--- src/rtl/vga_timing_pkg.sv ---
// Shared timing constants and helpers for the parametrised VGA timing generator.
package vga_timing_pkg;

  localparam int DEF_H_ACTIVE = 640;
  localparam int DEF_H_FP     = 16;
  localparam int DEF_H_SYNC   = 96;
  localparam int DEF_H_BP     = 48;
  localparam int DEF_V_ACTIVE = 480;
  localparam int DEF_V_FP     = 10;
  localparam int DEF_V_SYNC   = 2;
  localparam int DEF_V_BP     = 33;

  localparam bit POL_LOW  = 1'b0;
  localparam bit POL_HIGH = 1'b1;

  function automatic int axis_total(
    input int act,
    input int fp,
    input int sync,
    input int bp
  );
    return act + fp + sync + bp;
  endfunction

  function automatic bit in_window(
    input int v,
    input int lo,
    input int len
  );
    return (v >= lo) && (v < lo + len);
  endfunction

endpackage

--- src/rtl/vga_axis_counter.sv ---
// One-dimensional wrap counter with next-state phase decode;
// decodes look at the value the counter is about to hold.
module vga_axis_counter
  import vga_timing_pkg::*;
#(
  parameter int CNT_W      = 10,
  parameter int TOTAL      = 800,
  parameter int ACTIVE     = 640,
  parameter int SYNC_START = 656,
  parameter int SYNC_LEN   = 96
) (
  input  logic             clk,
  input  logic             reset,
  input  logic             adv,
  output logic [CNT_W-1:0] cnt,
  output logic             wrap,
  output logic             active_nxt,
  output logic             sync_nxt,
  output logic             blank_start_nxt
);

  localparam logic [CNT_W-1:0] LAST = CNT_W'(TOTAL - 1);
  localparam logic [CNT_W-1:0] BLANK_AT = CNT_W'(ACTIVE);

  logic [CNT_W-1:0] cnt_q;
  logic [CNT_W-1:0] cnt_d;

  always_comb begin
    wrap  = adv && (cnt_q == LAST);
    cnt_d = cnt_q;
    if (adv) begin
      cnt_d = wrap ? '0 : cnt_q + CNT_W'(1);
    end
    active_nxt      = in_window(int'(cnt_d), 0, ACTIVE);
    sync_nxt        = in_window(int'(cnt_d), SYNC_START, SYNC_LEN);
    blank_start_nxt = (cnt_d == BLANK_AT);
  end

  always_ff @(posedge clk) begin
    if (reset) begin
      cnt_q <= LAST;
    end else begin
      cnt_q <= cnt_d;
    end
  end

  assign cnt = cnt_q;

endmodule

--- src/rtl/vga_timing_gen_param.sv ---
// Parametrised VGA timing generator: counters, syncs, data enable,
// line/frame strobes and frame counter, all advancing on pix_ce.
module vga_timing_gen_param
  import vga_timing_pkg::*;
#(
  parameter int H_ACTIVE    = DEF_H_ACTIVE,
  parameter int H_FP        = DEF_H_FP,
  parameter int H_SYNC      = DEF_H_SYNC,
  parameter int H_BP        = DEF_H_BP,
  parameter int V_ACTIVE    = DEF_V_ACTIVE,
  parameter int V_FP        = DEF_V_FP,
  parameter int V_SYNC      = DEF_V_SYNC,
  parameter int V_BP        = DEF_V_BP,
  parameter bit HSYNC_POL   = POL_LOW,
  parameter bit VSYNC_POL   = POL_LOW,
  parameter int CNT_W       = 10,
  parameter int FRAME_CNT_W = 8
) (
  input  logic                   clk,
  input  logic                   reset,
  input  logic                   pix_ce,
  output logic [CNT_W-1:0]       col,
  output logic [CNT_W-1:0]       row,
  output logic                   hsync,
  output logic                   vsync,
  output logic                   data_enable,
  output logic                   line_pulse,
  output logic                   frame_pulse,
  output logic [FRAME_CNT_W-1:0] frame_count
);

  localparam int H_TOTAL = axis_total(H_ACTIVE, H_FP, H_SYNC, H_BP);
  localparam int V_TOTAL = axis_total(V_ACTIVE, V_FP, V_SYNC, V_BP);
  localparam int MAX_TOTAL = (H_TOTAL > V_TOTAL) ? H_TOTAL : V_TOTAL;

  if (H_ACTIVE <= 0 || H_FP <= 0 || H_SYNC <= 0 || H_BP <= 0 ||
      V_ACTIVE <= 0 || V_FP <= 0 || V_SYNC <= 0 || V_BP <= 0) begin : g_bad_timing
    $error("vga_timing_gen_param: timing parameters must be non-zero");
  end
  if (FRAME_CNT_W <= 0 || CNT_W <= 0 || $clog2(MAX_TOTAL) > CNT_W) begin : g_bad_width
    $error("vga_timing_gen_param: CNT_W too small for H_TOTAL/V_TOTAL");
  end

  logic h_wrap, h_act_n, h_sync_n, h_bs_n;
  logic v_wrap, v_act_n, v_sync_n, v_bs_n;

  vga_axis_counter #(
    .CNT_W      (CNT_W),
    .TOTAL      (H_TOTAL),
    .ACTIVE     (H_ACTIVE),
    .SYNC_START (H_ACTIVE + H_FP),
    .SYNC_LEN   (H_SYNC)
  ) u_h (
    .clk             (clk),
    .reset           (reset),
    .adv             (pix_ce),
    .cnt             (col),
    .wrap            (h_wrap),
    .active_nxt      (h_act_n),
    .sync_nxt        (h_sync_n),
    .blank_start_nxt (h_bs_n)
  );

  vga_axis_counter #(
    .CNT_W      (CNT_W),
    .TOTAL      (V_TOTAL),
    .ACTIVE     (V_ACTIVE),
    .SYNC_START (V_ACTIVE + V_FP),
    .SYNC_LEN   (V_SYNC)
  ) u_v (
    .clk             (clk),
    .reset           (reset),
    .adv             (h_wrap),
    .cnt             (row),
    .wrap            (v_wrap),
    .active_nxt      (v_act_n),
    .sync_nxt        (v_sync_n),
    .blank_start_nxt (v_bs_n)
  );

  logic                   hsync_q, hsync_d;
  logic                   vsync_q, vsync_d;
  logic                   de_q, de_d;
  logic                   line_pulse_q, line_pulse_d;
  logic                   frame_pulse_q, frame_pulse_d;
  logic [FRAME_CNT_W-1:0] frame_count_q, frame_count_d;

  // Next-state decodes keep the syncs aligned with the registered counters.
  always_comb begin
    hsync_d       = h_sync_n ? HSYNC_POL : ~HSYNC_POL;
    vsync_d       = v_sync_n ? VSYNC_POL : ~VSYNC_POL;
    de_d          = h_act_n & v_act_n;
    line_pulse_d  = pix_ce & h_bs_n;
    frame_pulse_d = h_wrap & v_bs_n;
    frame_count_d = frame_count_q;
    if (h_wrap && v_wrap) begin
      frame_count_d = frame_count_q + FRAME_CNT_W'(1);
    end
  end

  always_ff @(posedge clk) begin
    if (reset) begin
      hsync_q       <= ~HSYNC_POL;
      vsync_q       <= ~VSYNC_POL;
      de_q          <= 1'b0;
      line_pulse_q  <= 1'b0;
      frame_pulse_q <= 1'b0;
      frame_count_q <= '0;
    end else begin
      hsync_q       <= hsync_d;
      vsync_q       <= vsync_d;
      de_q          <= de_d;
      line_pulse_q  <= line_pulse_d;
      frame_pulse_q <= frame_pulse_d;
      frame_count_q <= frame_count_d;
    end
  end

  assign hsync       = hsync_q;
  assign vsync       = vsync_q;
  assign data_enable = de_q;
  assign line_pulse  = line_pulse_q;
  assign frame_pulse = frame_pulse_q;
  assign frame_count = frame_count_q;

endmodule

--- config.mk ---
export PLATFORM = asap7
export DESIGN_NAME = vga_timing_gen_param
export DESIGN_NICKNAME = d
export VERILOG_FILES = /design/src/rtl/vga_timing_pkg.sv /design/src/rtl/vga_axis_counter.sv /design/src/rtl/vga_timing_gen_param.sv
export SDC_FILE = /design/constraint.sdc
export NUM_CORES = 1
export LEC_CHECK = 0
export BUFFER_PORTS_ARGS = -buffer_cell BUFx4_ASAP7_75t_R
export CAP_MARGIN = 0
export CORE_ASPECT_RATIO = 0.75
export CORE_MARGIN = 1
export CORE_UTILIZATION = 30
export CORNER = TC
export CTS_CLUSTER_DIAMETER = 10
export CTS_CLUSTER_SIZE = 10
export DETAILED_ROUTE_END_ITERATION = 7
export PLACE_DENSITY = 0.61
export SYNTH_ARGS = -nofsm -noshare
export SYNTH_HDL_FRONTEND = slang
export SYNTH_SLANG_ARGS = --single-unit
--- constraint.sdc ---
# times in ps, capacitances in fF
create_clock -name clk -period 910 [get_ports clk]
set_input_delay 0 -clock clk [delete_from_list [all_inputs] [get_ports clk]]
set_output_delay 0 -clock clk [all_outputs]
set_load 3 [all_outputs]
; After elaboration in Yosys (flattened, before gate mapping)
; Cells that the tools add are included.
[classes]
n_lt_le_gt_ge = 6
mux = 6
n_reduce_logical = 5
n_bitwise = 3
add_sub_neg = 3
n_eq_ne = 4
[op_table]
columns = operator, n
row1 = $mux W10, 4
row2 = $eq A10 B10 Y1 const B, 3
row3 = $add A10 B1 Y10 const B, 2
row4 = $lt A10 B10 Y1 const B, 2
row5 = $lt A10 B9 Y1 const B, 2
row6 = $eq A10 B9 Y1 const B, 1
row7 = $ge A10 B10 Y1 const B, 1
row8 = $ge A10 B9 Y1 const B, 1
row9 = $add A8 B1 Y8 const B, 1
row10 = $logic_and A1 B1 Y1, 5
row11 = $and A1 B1 Y1, 3
row12 = $mux W1, 2
[totals]
in_bits = 3
register_bits = 33
elab_cells = 35

; Longest topological paths before layout
; Gate-level depths: netlist of run 1.
[logic_depth]
word_depth = 8
ltp_mapped = 8
mapped_depth_nobuf = 6

; Cells and area by module
; Synthesis of run 1 repeated with hierarchy kept, for this count alone.
[unflattened]
hier_cells = 212
area_unflattened_um2 = 25.880
[by_module_without_submodules]
columns = module, area_each_um2, instances, cells_per_inst
row1 = vga_axis_counter at u_v, 9.842, 1, 82
row2 = vga_axis_counter at u_h, 8.588, 1, 72
row3 = vga_timing_gen_param, 7.450, 1, 58

; Worst setup path before layout of run 1
; OpenSTA, ideal clock, no wires.
[synth_timing]
kind = flip-flop to flip-flop
from = register u_h.cnt_q[7], in the netlist u_h.cnt[7]
to = register frame_count_q[7], in the netlist frame_count[7]
path_stages_with_launch = 8
required_ps = 892.5
setup_slack_ps = 588.1
t_arrival_ps = 304.4
cell_sequence = DFFHQNx1 INVx3 OR5x1 OR4x1 BUFx3 OR3x1 XNOR2x2 AND2x2
[synth_via]
elab_chain_cells = 4
[synth_lines]
columns = element, line_no
row1 = "start, declared", vga_axis_counter.sv:25  ; logic [CNT_W-1:0] cnt_q;
row2 = "start signal, assigned", vga_axis_counter.sv:43  ; cnt_q <= cnt_d;
row3 = $eq A10 B10 Y1 (*), vga_axis_counter.sv:29  ; wrap = adv && (cnt_q == LAST);
row4 = $logic_and A1 B1 Y1 (*), vga_axis_counter.sv:29
row5 = $logic_and A1 B1 Y1, vga_axis_counter.sv:29
row6 = $logic_and A1 B1 Y1 (*), vga_timing_gen_param.sv:96  ; if (h_wrap && v_wrap) begin
row7 = "end signal, assigned", vga_timing_gen_param.sv:115  ; frame_count_q <= frame_count_d;
row8 = "end, declared", vga_timing_gen_param.sv:86  ; logic [FRAME_CNT_W-1:0] frame_count_q, frame_count_d;
; Every way passes the cells marked *; elsewhere a longest branch is shown, timed or not.
; A chain may end at the register's enable or synchronous reset.

; Worst setup path after layout of run 1
; Ends and elaborated chain as after synthesis.

==> out/results.txt, run 1 <==
The first TritonRoute pass finished after 3 iterations. The share of the synthesized area in compound gates (AO/OA/AOI/OAI) came out at 0.1170. The critical setup path kind was flop to flop. The number of placed instances, taps included, is 272. For this block, the routed nets add up to 443 um of wire. The logs give 0.3760 for the core utilization of the finished layout and 0 for the number of failing setup endpoints in the final timing report. For the maximum number of pins on one net before global-route repair, the log shows 22. Max-cap violations in this run came to 0.

On the worst path, the slowest cell contributes a delay of 83 ps. The run gives 380 ps as the signal arrival time at the worst endpoint. Clock transition at the register clock pins on the worst setup and hold paths after CTS: 30 ps. The HPWL after detailed placement was 332.6 um; the transition time at the pin with the least slew margin was 155.6 ps. Summed over all instances, the cell type with the most area after synthesis is DFFHQNx1. The die is 9.675 um tall. Relative to the synthesized area, the layout overhead comes to 23.15%. In this run the worst path has a maximum fanout of 10. TritonCTS built the clock tree.

The post-synthesis share of cell area spent on full adders, half adders and majority gates is 0. The total area of multi-input combinational cells was 11.63 um^2; the effective utilization at floorplan was 0.3054. On the final layout, the worst hold slack is 11.14 ps. The H-tree generated during clock tree synthesis spans 2 levels.

The sort of element at the end of the critical path is a flop. The cell area that synthesis handed to floorplanning was 23.56 um^2. VDD sags by at most 774.2 uV.

The run finished with clean final reports. The total vias in the final route was 1,660; the number of DRC violations after detailed-routing iteration 0 was 28. By area the synthesized netlist is led by DFFHQNx1 (41%), INVx1 (6.5%), XNOR2x2 (6.1%).

The number of antenna diodes in the final layout is 0. The tools report the kind of launch point of the worst setup path as a flop. The tools report the clock root buffer as BUFx2. The highest-delay cell along the critical path was DFFHQNx1. The number of endpoints with negative hold slack in the final report came out at 0.

In this run the mean area of a mapped cell was 0.1240 um^2. Largest buffer count on any clock path: 2. After floorplanning, the core was divided into 28 placement rows.

The area fraction in and, or, nand and nor cells after synthesis came out at 0.2865. The run gives 0 as the total congestion overflow after global routing. Number of pins exceeding their max-slew limit in the final report: 0. The net count after synthesis is 193, and the number of synthesized register bits is 33. Using the TritonRoute via totals, the vias-per-cell ratio works out to 5.825.

Buffers inserted during clock tree synthesis total 5. The detail route stage leaves a number of antenna-violating nets equal to 0. The worst path in the final design needs a cycle of 341.1 ps, including I/O delays and setup.

The logs give 118.4 um^2 for the full die area and 24 for the count of unique library cells instantiated by Yosys. The net count of the finished layout was 231. Summed over all failing endpoints, the final setup total negative slack is 0 ps.

The xor/xnor cell area share of the yosys netlist is 0.09035. The number of cells in the finished layout apart from fillers came out at 285. The critical path goes through INVx3 -> OR5x1 -> OR4x1 -> OR3x1 -> XNOR2x2 -> AND2x2.

The wire length of the first global-routing pass was 721 um. The logs give 33 for the CTS sink count and 1 for the count of warnings emitted by yosys. Timing would allow up to 2932 MHz.

The tools report the portion of the post-synthesis area used by sequential elements as 0.4084. The routed wire length per instance is 1.554 um, and the total area of sequential cells is 9.623 um^2. Fill cells in the final layout number 376. The power density normalized to cell area was 3390 nW/um^2. Overall track demand over capacity in global routing: 0.04892.

Summing internal, switching and leakage power gives 98.37 uW. At the end of routability-driven placement, the weighted congestion stood at 0.5421. Setup slack on the worst reg-to-reg path comes out at 569 ps. By area, the combinational part of the netlist is dominated by simple AND/OR/NAND/NOR gates. The logs give 51 ps for the clock latency on the worst-skew pair and 190 for the gate count of the mapped netlist. At the worst endpoint, the required time is 949 ps. Number of buffer cells added on primary ports: 35. The share of cells above drive strength 1 came out at 0.3450. Area share of the largest cell type after synthesis: 0.4084. The number of remaining DRC errors came out at 0. The classification of the worst-slack hold path was input pin to flop. The floorplan step defined a core boundary enclosing 77.16 um^2. For this design the static power due to leakage is 29.05 nW. The share of the cycle needed by the critical path after routing came out at 0.3748. In this run the count of I/O pins placed on the die edge is 36. For the tightest slew margin relative to the limit, the log shows 0.5138.

On the final layout, the worst clock skew is 4.779 ps. The number of global-route vias before repair came out at 1,508. Setup repair after global routing left no endpoint under its margin. The die width was 12.23 um.
-- worst paths after layout --
path	from	endpoint	cells after the start
setup / recovery	u_h.cnt[7]$_SDFF_PP0_	frame_count[7]$_SDFFE_PP0P_	6
hold / removal	reset	u_h.cnt[2]$_SDFF_PP1_	4
setup reg to reg	u_h.cnt[7]$_SDFF_PP0_	frame_count[7]$_SDFFE_PP0P_	6
hold reg to reg	frame_count[1]$_SDFFE_PP0P_	frame_count[1]$_SDFFE_PP0P_	2
-- report_power, final --
part | internal, mW | switching [mW] | total [mW] | leakage, nW
Sequential | 0.0471 | 0.00379 | 0.0509 | 7.22
Clock | 0.00880 | 0.0136 | 0.0224 | 0.546
Combinational | 0.0125 | 0.0125 | 0.0250 | 21.3
-- per-stage QoR --
stage,area (um^2),setup WS (ps)
2_1_floorplan,23.56,588.1
3_3_place_gp,28.07,574.3
3_5_place_dp,28.07,571.3
4_1_cts,29.01,569.4
5_1_grt,29.01,559.1
6_report,29.01,568.9
-- Yosys cell counts --
library cell and count:
NAND2x1 12, INVx1 35, DFFHQNx1 33, AND2x2 7
NOR2x1 4, XOR2x2 1, OAI21x1 8, OR4x1 7
OR5x1 7, BUFx2 6, INVx3 1, AND4x1 2
AND5x1 1, OR2x2 7, OA211x2 3, XNOR2x2 9
BUFx3 3, XNOR2x1 3, OR3x1 16, AO21x1 10
OA21x2 3, AOI211x1 1, AOI21x1 1, AND3x1 10
-- timing repair --
action / 4_1_cts / 5_1_grt
gates resized for setup: 0 / 0
hold buffers: 5 / 0
setup buffers: 0 / 0
hold endpoints to repair: 11 / 0
-- layout make-up --
cell class | instances | share of cell area
timing repair buffer | 40 | 0.1357
sequential | 33 | 0.3317
tap | 56 | 0.05628
inverter | 36 | 0.05528
multi-input combinational | 112 | 0.4010
clock buffer | 8 | 0.02010
-- metal layers --
metal | routed length [um] | global-route usage | up-vias | part of all wire
M2 | 219 | 0.1321 | 853 | 0.49
M4 | 47 | 0.02319 | 20 | 0.11
M1 | - | - | 694 | -
M3 | 161 | 0.07022 | 93 | 0.36
M7 | 0 | 0 | - | 0
M5 | 14 | 0.01584 | 0 | 0.032
M6 | 0 | 0 | 0 | 0
-- flip-flops by register name, indices dropped and copies added, names as in the netlist --
register,count
frame_count,8
u_v.cnt,10
frame_pulse,1
u_h.cnt,10
hsync,1
line_pulse,1
data_enable,1
vsync,1
-- kinds of logic (layout without fill, tap and decap cells) --
logic type,Yosys count,count (layout)
flip-flops,33,33
XOR/XNOR,13,13
AO/OA/AOI/OAI,26,26
buffers and inverters,45,84
AND/OR/NAND/NOR,73,73
-- worst max-delay path: cells and delay by family, from the launching register on --
family | cells | cell delay, ps
DFF | 1 | 83
xor gates and xnor gates | 1 | 30
and+or+nand+nor | 4 | 198
buffers and inverters | 1 | 15
-- layout by cell type, fill, tap and decap left out, types with 8 or more instances in the layout --
cell type / n
INVx1: 35
BUFx4: 35
DFFHQNx1: 33
OR3x1: 16
BUFx2: 13
NAND2x1: 12
AO21x1: 10
AND3x1: 10
XNOR2x2: 9
OAI21x1: 8
Note: power is estimated with default switching activity, not from simulation.
==> run 2, diff against run 1 <==
==> constraint.sdc (replaced) <==
# times in ps, capacitances in fF
create_clock -name clk -period 355 [get_ports clk]
set_input_delay 0 -clock clk [delete_from_list [all_inputs] [get_ports clk]]
set_output_delay 0 -clock clk [all_outputs]
set_load 3 [all_outputs]
==> run 2 against run 1 <==
  * Non-clock buffer count is 6 higher
  * Total power grew to 2.9 times the previous value
  * Final cell count is 2.1% higher
  * Via count is 4.1% higher
==> out/results.txt, run 2 (synthesized netlist as in run 1, its figures left out) <==
For the full die area, the log shows 118.4 um^2 (unchanged). The number of nets with antenna violations after detailed routing was 0 (unchanged); the transition time at the pin with the least slew margin was 97.33 ps (-58.24 ps). The die width was 12.23 um (unchanged); the total congestion overflow after global routing was 0 (unchanged). The quantity of hold-fixing buffers added after cts is 5 (unchanged), and the signed area change from the synthesized netlist to the final layout is 27.11%.

The classification of the worst-slack hold path is input pin to flop. The logs give 0 (unchanged) for the number of instances resized during post-cts repair and 77.16 um^2 (unchanged) for the area of the core region. The setup TNS after final layout was 0 ps (unchanged); the depth of the worst register-to-register path was 5 (-1). The clock latency on the worst-skew pair is 53 ps (+2 ps). The number of vias per cell after detailed routing came out at 5.938 (+2.0%). The worst-case hold path end point is u_h.cnt[1]$_SDFF_PP1_. Setup repair after global routing left no endpoint under its margin. The worst hold path begins at pix_ce. The sum of routed wire segments on M2 is 209 um (-4.6%), and the CTS sink count is 33 (unchanged). In the layout the commonest cells are INVx1 (35), BUFx4 (35), DFFHQNx1 (33), OR3x1 (16), NAND2x1 (12).

The worst setup path is captured at a flop. The critical path starts at u_h.cnt[0]$_SDFF_PP1_. The required time of the worst setup path is 397 ps (-552 ps), and the share of the cycle needed by the critical path after routing is 0.9041 (+0.5293). Share of cells above drive strength 1: 0.3617 (+0.01672).

For the wire length of the first global-routing pass, the log shows 710 um (-1.5%). The tools report the overall track demand over capacity in global routing as 0.04875 (-0.0001741). Clock tree synthesis selected as its root buffer the cell BUFx2. The run gives 168 um (+4.3%) as the M3 wire length. The tools report the H-tree depth as 2 (unchanged). For the power share of the clock group, the log shows 0.311 (+0.083). Largest buffer count on any clock path: 2 (unchanged). The endpoint identified for the worst register-to-register timing path is u_v.cnt[8]$_SDFF_PP0_. The clock transition at the register clock pins on the worst setup and hold paths after CTS is 32 ps (about the same), and the top achievable clock speed is 3116 MHz (+6.3%). The power density normalized to cell area is 9540 nW/um^2 (+180%). For the final estimated routing congestion in global placement, the log shows 0.5172 (-4.6%).

The logs give 34.06 ps (-534.9 ps) for the final setup slack of the worst path and 0 (unchanged) for the total of max-cap violations. For the register-to-register setup slack, the log shows 34 ps (-535 ps). Design internal power: 202.9 uW (+200%).

The number of cells traversed by the worst hold path came out at 4 (unchanged). The post-placement cell area came out at 28.59 um^2 (+1.9%). The number of pins exceeding their max-slew limit in the final report is 0 (unchanged), and the signal arrival time at the worst endpoint is 363 ps (-17 ps). The critical path is of the flop to flop type.

The finished layout cell area is 29.95 um^2 (+3.2%), and the maximum fanout count along the critical path is 13 (+3). The worst setup path is launched from a flop. The number of buffer cells added on primary ports was 35 (unchanged). Number of failing setup endpoints in the final timing report: 0 (unchanged). The logs give 5.340 ps (+0.5610 ps) for the worst setup skew after layout and 2974 uV (+280%) for the maximum vdd ir drop. The switching power summed over all nets is 82.74 uW (+180%). The total iterations of the first detailed-routing run is 3 (unchanged). The tools report the number of setup buffers added after CTS as 0 (unchanged). The tools report the HPWL after detailed placement as 349.7 um (+5.1%). The tightest slew margin relative to the limit is 0.6959 (+0.1820), and the post-layout minimum cycle time is 320.9 ps (-20.11 ps). The tools report the maximum number of pins on one net before global-route repair as 14 (-36%). Boundary pin count: 36 (unchanged).

The effective utilization at floorplan is 0.3054 (unchanged). The row count was 28 (unchanged); the number of DRC violations after detailed-routing iteration 0 was 41 (+46%). The number of global-route vias before repair was 1,518 (+0.66%). For the net count of the finished layout, the log shows 237 (+2.6%). The logs give 30.79 nW (+6.0%) for the leakage power total and 31.59 ps (-539.7 ps) for the setup slack at placement. The run gives 0.449 (-0.069) as the fraction of power consumed by sequential logic.

The die outline height was 9.675 um (unchanged). The number of buffers added by the clock tree synthesis step came out at 5 (unchanged). The diode insertion count for antenna repair is 0 (unchanged), and the combinational fraction of design power is 0.240 (-0.014). The startpoint of the lowest-slack register-to-register path was u_h.cnt[0]$_SDFF_PP1_. The number of remaining DRC errors is 0 (unchanged). The logs give 9.773 ps (-1.366 ps) for the worst-case hold slack and 458 um (+3.4%) for the overall routed net length. The routed wire length per instance was 1.574 um (+1.3%). The flow ran to the end, and the final reports show no timing, DRC or antenna violations. The total vias in the final route is 1,728 (+4.1%). The switching portion of total power is 0.2896 (-0.01425). The length of routed M4 wiring was 66 um (+40%); the power after layout was 285.7 uW (+190%). The tools report the number of endpoints with negative hold slack in the final report as 0 (unchanged).

TritonCTS built the clock tree.
-- run 2: cell type report --
class	instances	area (um^2)
Timing Repair Buffer	46	4.461
Clock buffer	7	0.9185
Sequential cell	33	9.623
Fill cell	402	47.21
Clock inverter	1	0.07290
Multi-Input combinational cell	112	11.63
Tap cell	56	1.633
Inverter	36	1.604
-- run 2: worst max path at each step --
stage / end / slack, ps / depth (start not counted)
2_1_floorplan: frame_count[7]$_SDFFE_PP0P_ / 33 / 7
3_3_place_gp: u_v.cnt[8]$_SDFF_PP0_ / 36 / 5
3_5_place_dp: u_v.cnt[8]$_SDFF_PP0_ / 32 / 5
4_1_cts: data_enable$_SDFF_PP0_ / 32 / 5
5_1_grt: u_v.cnt[8]$_SDFF_PP0_ / 24 / 5
6_report: u_v.cnt[8]$_SDFF_PP0_ / 34 / 5
-- run 2: worst max-delay path, stage by stage (launching register included) --
cell	delay, ps
DFFHQNx1	67
OR5x1	85
OR5x1	80
OR3x1	39
NAND2x1	11
OA211x2	28
-- run 2: per-stage QoR --
step | utilization | instances
2_1_floorplan | - | 190
4_1_cts | 0.3881 | 291
6_report | 0.3881 | 291
5_1_grt | 0.3881 | 291
3_3_place_gp | 0.3706 | 278
3_5_place_dp | 0.3706 | 278
-- run 2: power groups by stage --
stage / combinational, mW / clock, mW / sequential (mW)
after CTS: 0.0691 / 0.0902 / 0.128
after detailed placement: 0.0679 / 0 / 0.133
after global placement: 0.0678 / 0 / 0.133
after global routing: 0.0720 / 0.0941 / 0.129
final: 0.0687 / 0.0887 / 0.128
after floorplan: 0.0516 / 0 / 0.132
-- run 2: layer usage --
| metal | up-vias | track usage | part of all wire |
|---|---|---|---|
| M1 | 707 | - | - |
| M2 | 880 | 0.1282 | 0.46 |
| M3 | 121 | 0.06968 | 0.37 |
| M4 | 20 | 0.02790 | 0.14 |
| M5 | 0 | 0.01511 | 0.028 |
| M6 | 0 | 0 | 0 |
| M7 | - | 0 | 0 |
==> run 3, diff against run 2 <==
--- a/config.mk
+++ b/config.mk
@@ -17,4 +17,6 @@
 export PLACE_DENSITY = 0.61
 export SYNTH_ARGS = -nofsm -noshare
 export SYNTH_HDL_FRONTEND = slang
+export SYNTH_HIERARCHICAL = 1
+export SYNTH_MINIMUM_KEEP_SIZE = 0
 export SYNTH_SLANG_ARGS = --single-unit
==> run 3 against run 2 <==
  * The run now ends with setup timing unresolved
  * Setup slack lost 49 ps
  * Routed wire length grew 15%
  * Clock-buffer cell count unchanged
  * Final area grew 17%
  * Combinational power is 38% higher
  * Non-clock buffer count up 29
  * Register-to-register slack got worse by 49 ps
  * Synthesized cell count grew 12%
  * Total power increased by 2.3%
  * Clock power decreased by 19%
  * Critical path depth increased by 7
  * Area after synthesis is 9.8% higher
  * Largest cell class unchanged
==> out/results.txt, run 3 <==
The run finished, with violations left. The final reports fail on setup timing. The logs give 327 (+18%) for the number of instances in the placed design and 415.5 um (+19%) for the HPWL after detailed placement. The most used flip-flop cell after synthesis is DFFHQNx1. The post-synthesis area per instance works out to 0.1221 um^2 (-1.6%). Setup slack at placement: -15.71 ps (-47.30 ps). The most common library cell in the layout ignoring fill and taps is BUFx4. The run gives 0.05265 (+0.003897) as the overall track demand over capacity in global routing. The number of buffers added by the clock tree synthesis step came out at 5 (unchanged). The tools report the worst setup skew after layout as 3.344 ps (-1.996 ps).

The run gives 127.8 um^2 (+8.0%) as the full die area. The total congestion overflow after global routing is 0 (unchanged), and the wire length of the first global-routing pass is 878 um (+24%). The tools report the register-to-register setup slack as -15 ps (-49 ps). The number of instances resized during post-cts repair is 0 (unchanged), and the post-layout minimum cycle time is 369.5 ps (+48.61 ps).

Most common cell type on the critical path: NAND2x2. The share of the cycle needed by the critical path after routing was 1.041 (+0.1369); the H-tree depth was 2 (unchanged). The logs give 9.623 um^2 (unchanged) for the total area of sequential cells and 83.72 um^2 (+8.5%) for the area of the core region. The logs give 435 (+8.2%) for the number of fill cells and 4.528 ps (-5.244 ps) for the worst-case hold slack.

The power density normalized to cell area was 8320 nW/um^2 (-13%). The maximum vdd ir drop is 2497 uV (-16%), and the tightest slew margin relative to the limit is 0.7039 (+0.008077). The routed wire length per instance was 1.513 um (-3.9%). The most used standard cell by instance count after synthesis is INVx1. The number of synthesized register bits is 33 (unchanged), and the total area of multi-input combinational cells is 14.24 um^2 (+22%). The portion of the post-synthesis area used by sequential elements came out at 0.3718 (-0.03658).

The async set-or-reset flop fraction in the synthesized netlist was 0 (unchanged); the share of cells above drive strength 1 was 0.4330 (+0.07129). For the required time of the worst setup path, the log shows 397 ps (about the same). The logs give 5 (+5) for the number of failing setup endpoints in the final timing report and 37.76 nW (+23%) for the leakage power total. The clock latency on the worst-skew pair came out at 55 ps (about the same). The critical setup path kind was flop to flop.

TritonCTS built the clock tree. The run gives 36 (unchanged) as the boundary pin count. The run gives 30 (+25%) as the count of unique library cells instantiated by Yosys. For the number of cells in the finished layout apart from fillers, the log shows 349 (+20%).

For the net count after synthesis, the log shows 215 (+11%). The logs give 0 (unchanged) for the number of pins exceeding their max-slew limit in the final report and 212 (+12%) for the gate count of the mapped netlist. The number of remaining DRC errors is 0 (unchanged).

The die outline height was 10.04 um (+3.8%); the count of warnings emitted by yosys was 34 (+33). The number of buffer cells added on primary ports is 35 (unchanged). The tightest min-delay check is of the input pin to flop type. The transition time at the pin with the least slew margin works out to 94.74 ps (-2.584 ps).

For the number of endpoints with negative hold slack in the final report, the log shows 0 (unchanged). The run gives 33 (unchanged) as the CTS sink count. Sorting the synthesized cells by how often they occur yields INVx1 (38), DFFHQNx1 (33), AND3x1 (17), NAND2x1 (16). Diode insertion count for antenna repair: 0 (unchanged). Largest area contributor in the netlist: DFFHQNx1.

The tools report the number of DRC violations after detailed-routing iteration 0 as 58 (+41%). Sorting the synthesized cells by area gives the leading types as DFFHQNx1 (37%), INVx1 (6.4%), AND3x1 (5.7%). For the setup TNS after final layout, the log shows -46.18 ps (-46.18 ps).

The clock root buffer is BUFx4. STA classifies the critical path endpoint as a flop. The stage delay of the slowest cell on the critical path works out to 59 ps (-27 ps).

The maximum number of pins on one net before global-route repair was 13 (-1). The area share of the largest cell type after synthesis is 0.3718 (-0.03658). The worst setup path is launched from a flop.

Setup repair after global routing could not meet its margin everywhere. The clock transition at the register clock pins on the worst setup and hold paths after CTS works out to 21 ps (-10 ps). The total of max-cap violations was 0 (unchanged). Die width: 12.72 um (+4.0%). The number of nets with antenna violations after detailed routing is 0 (unchanged), and the final estimated routing congestion in global placement is 0.5306 (+2.6%). The signal arrival time at the worst endpoint came out at 412 ps (+49 ps).

The run gives 29 (+3.6%) as the row count. For the top achievable clock speed, the log shows 2706 MHz (-13%). The effective utilization at floorplan was 0.3091 (+0.003769); the net count of the finished layout was 293 (+24%). Overall routed net length: 528 um (+15%).

The number of vias per cell after detailed routing came out at 5.977 (+0.66%). The tools report the number of global-route vias before repair as 1,951 (+29%). The maximum fanout count along the critical path was 5 (-8). The highest-delay cell along the critical path was DFFHQNx1. The tools report the total vias in the final route as 2,086 (+21%). Walking the worst path, the cells encountered are NAND2x1 -> OR5x1 -> OR2x2 -> INVx4 -> AND2x4 -> AND5x2 -> NAND2x2 -> INVx3 -> NAND2x2 -> OR4x1 -> OR3x1 -> AOI21x1. The run gives 2 (-1) as the total iterations of the first detailed-routing run. The final setup slack of the worst path is -14.55 ps (-48.61 ps), and the largest buffer count on any clock path is 2 (unchanged). The top cell types in the final layout, fill and taps aside, are BUFx4 (40), INVx1 (38), DFFHQNx1 (33), BUFx3 (29), AND3x1 (17). The power after layout is 292.2 uW (+2.3%), and the netlist area before placement is 25.88 um^2 (+9.8%). The signed area change from the synthesized netlist to the final layout is 35.72%.
-- run 3: cell types whose count changed after synthesis, sizes merged, moves of 3 or more --
cell   before  now
AND3       10   17
AND4        2    6
BUF         9    4
INV        36   41
NAND2      12   16
NOR2        4    7
OR3        16   13
-- run 3: stage by stage --
stage,instance area [um^2],util
after floorplan,26.26,-
after global placement,33.29,0.3976
final,35.12,0.4195
after global routing,35.12,0.4195
after CTS,34.95,0.4175
after detailed placement,33.29,0.3976
-- run 3: cell families (layout without fill, tap and decap cells) --
group,count (synthesis),in the layout,share of synthesized area
compound gates,32,32,0.1414
flops,33,33,0.3718
simple gates,91,91,0.3251
buf+inv,45,124,0.09127
xor+xnor,11,11,0.07042
-- run 3: worst max-delay path: cells and delay by family (launching register included) --
family	cells	cell delay, ps
flops	1	59
buf+inv	2	20
simple gates	9	264
compound gates	1	12
-- run 3: area by class of cell --
cell class	instances	share of cell area
clock buffers	7	0.01993
clock inverters	1	0.002076
inverters	41	0.05355
multi-input cells	134	0.4056
flip-flops and latches	33	0.2740
well taps	58	0.04815
repair buffers	75	0.1968
-- run 3: routing by layer --
metal / wire [um] / share of wire / global-route usage / up-vias
M1: - / - / - / 861
M2: 264 / 0.50 / 0.1390 / 1105
M3: 206 / 0.39 / 0.08534 / 99
M4: 44 / 0.083 / 0.02198 / 21
M5: 13 / 0.025 / 0.01158 / 0
M6: 0 / 0 / 0 / 0
M7: 0 / 0 / 0 / -
-- run 3: power by group --
group | total (mW) | internal, mW | switching (mW)
clock | 0.0721 | 0.0345 | 0.0376
sequential | 0.125 | 0.120 | 0.00549
combinational | 0.0948 | 0.0505 | 0.0443
-- run 3: worst paths after layout --
path	from	end	depth (start not counted)
hold / removal	pix_ce	u_h/cnt[0]$_SDFF_PP1_	4
hold reg to reg	frame_count[7]$_SDFFE_PP0P_	frame_count[7]$_SDFFE_PP0P_	3
setup reg to reg	u_h/cnt[5]$_SDFF_PP0_	frame_count[7]$_SDFFE_PP0P_	12
setup / recovery	u_h/cnt[5]$_SDFF_PP0_	frame_count[7]$_SDFFE_PP0P_	12
-- run 3: repair_timing --
item	4_1_cts	5_1_grt
setup buffers	1	2
hold buffers	11	0
hold endpoints to repair	14	0
endpoints found under the setup margin	5	6
pin swaps	3	3
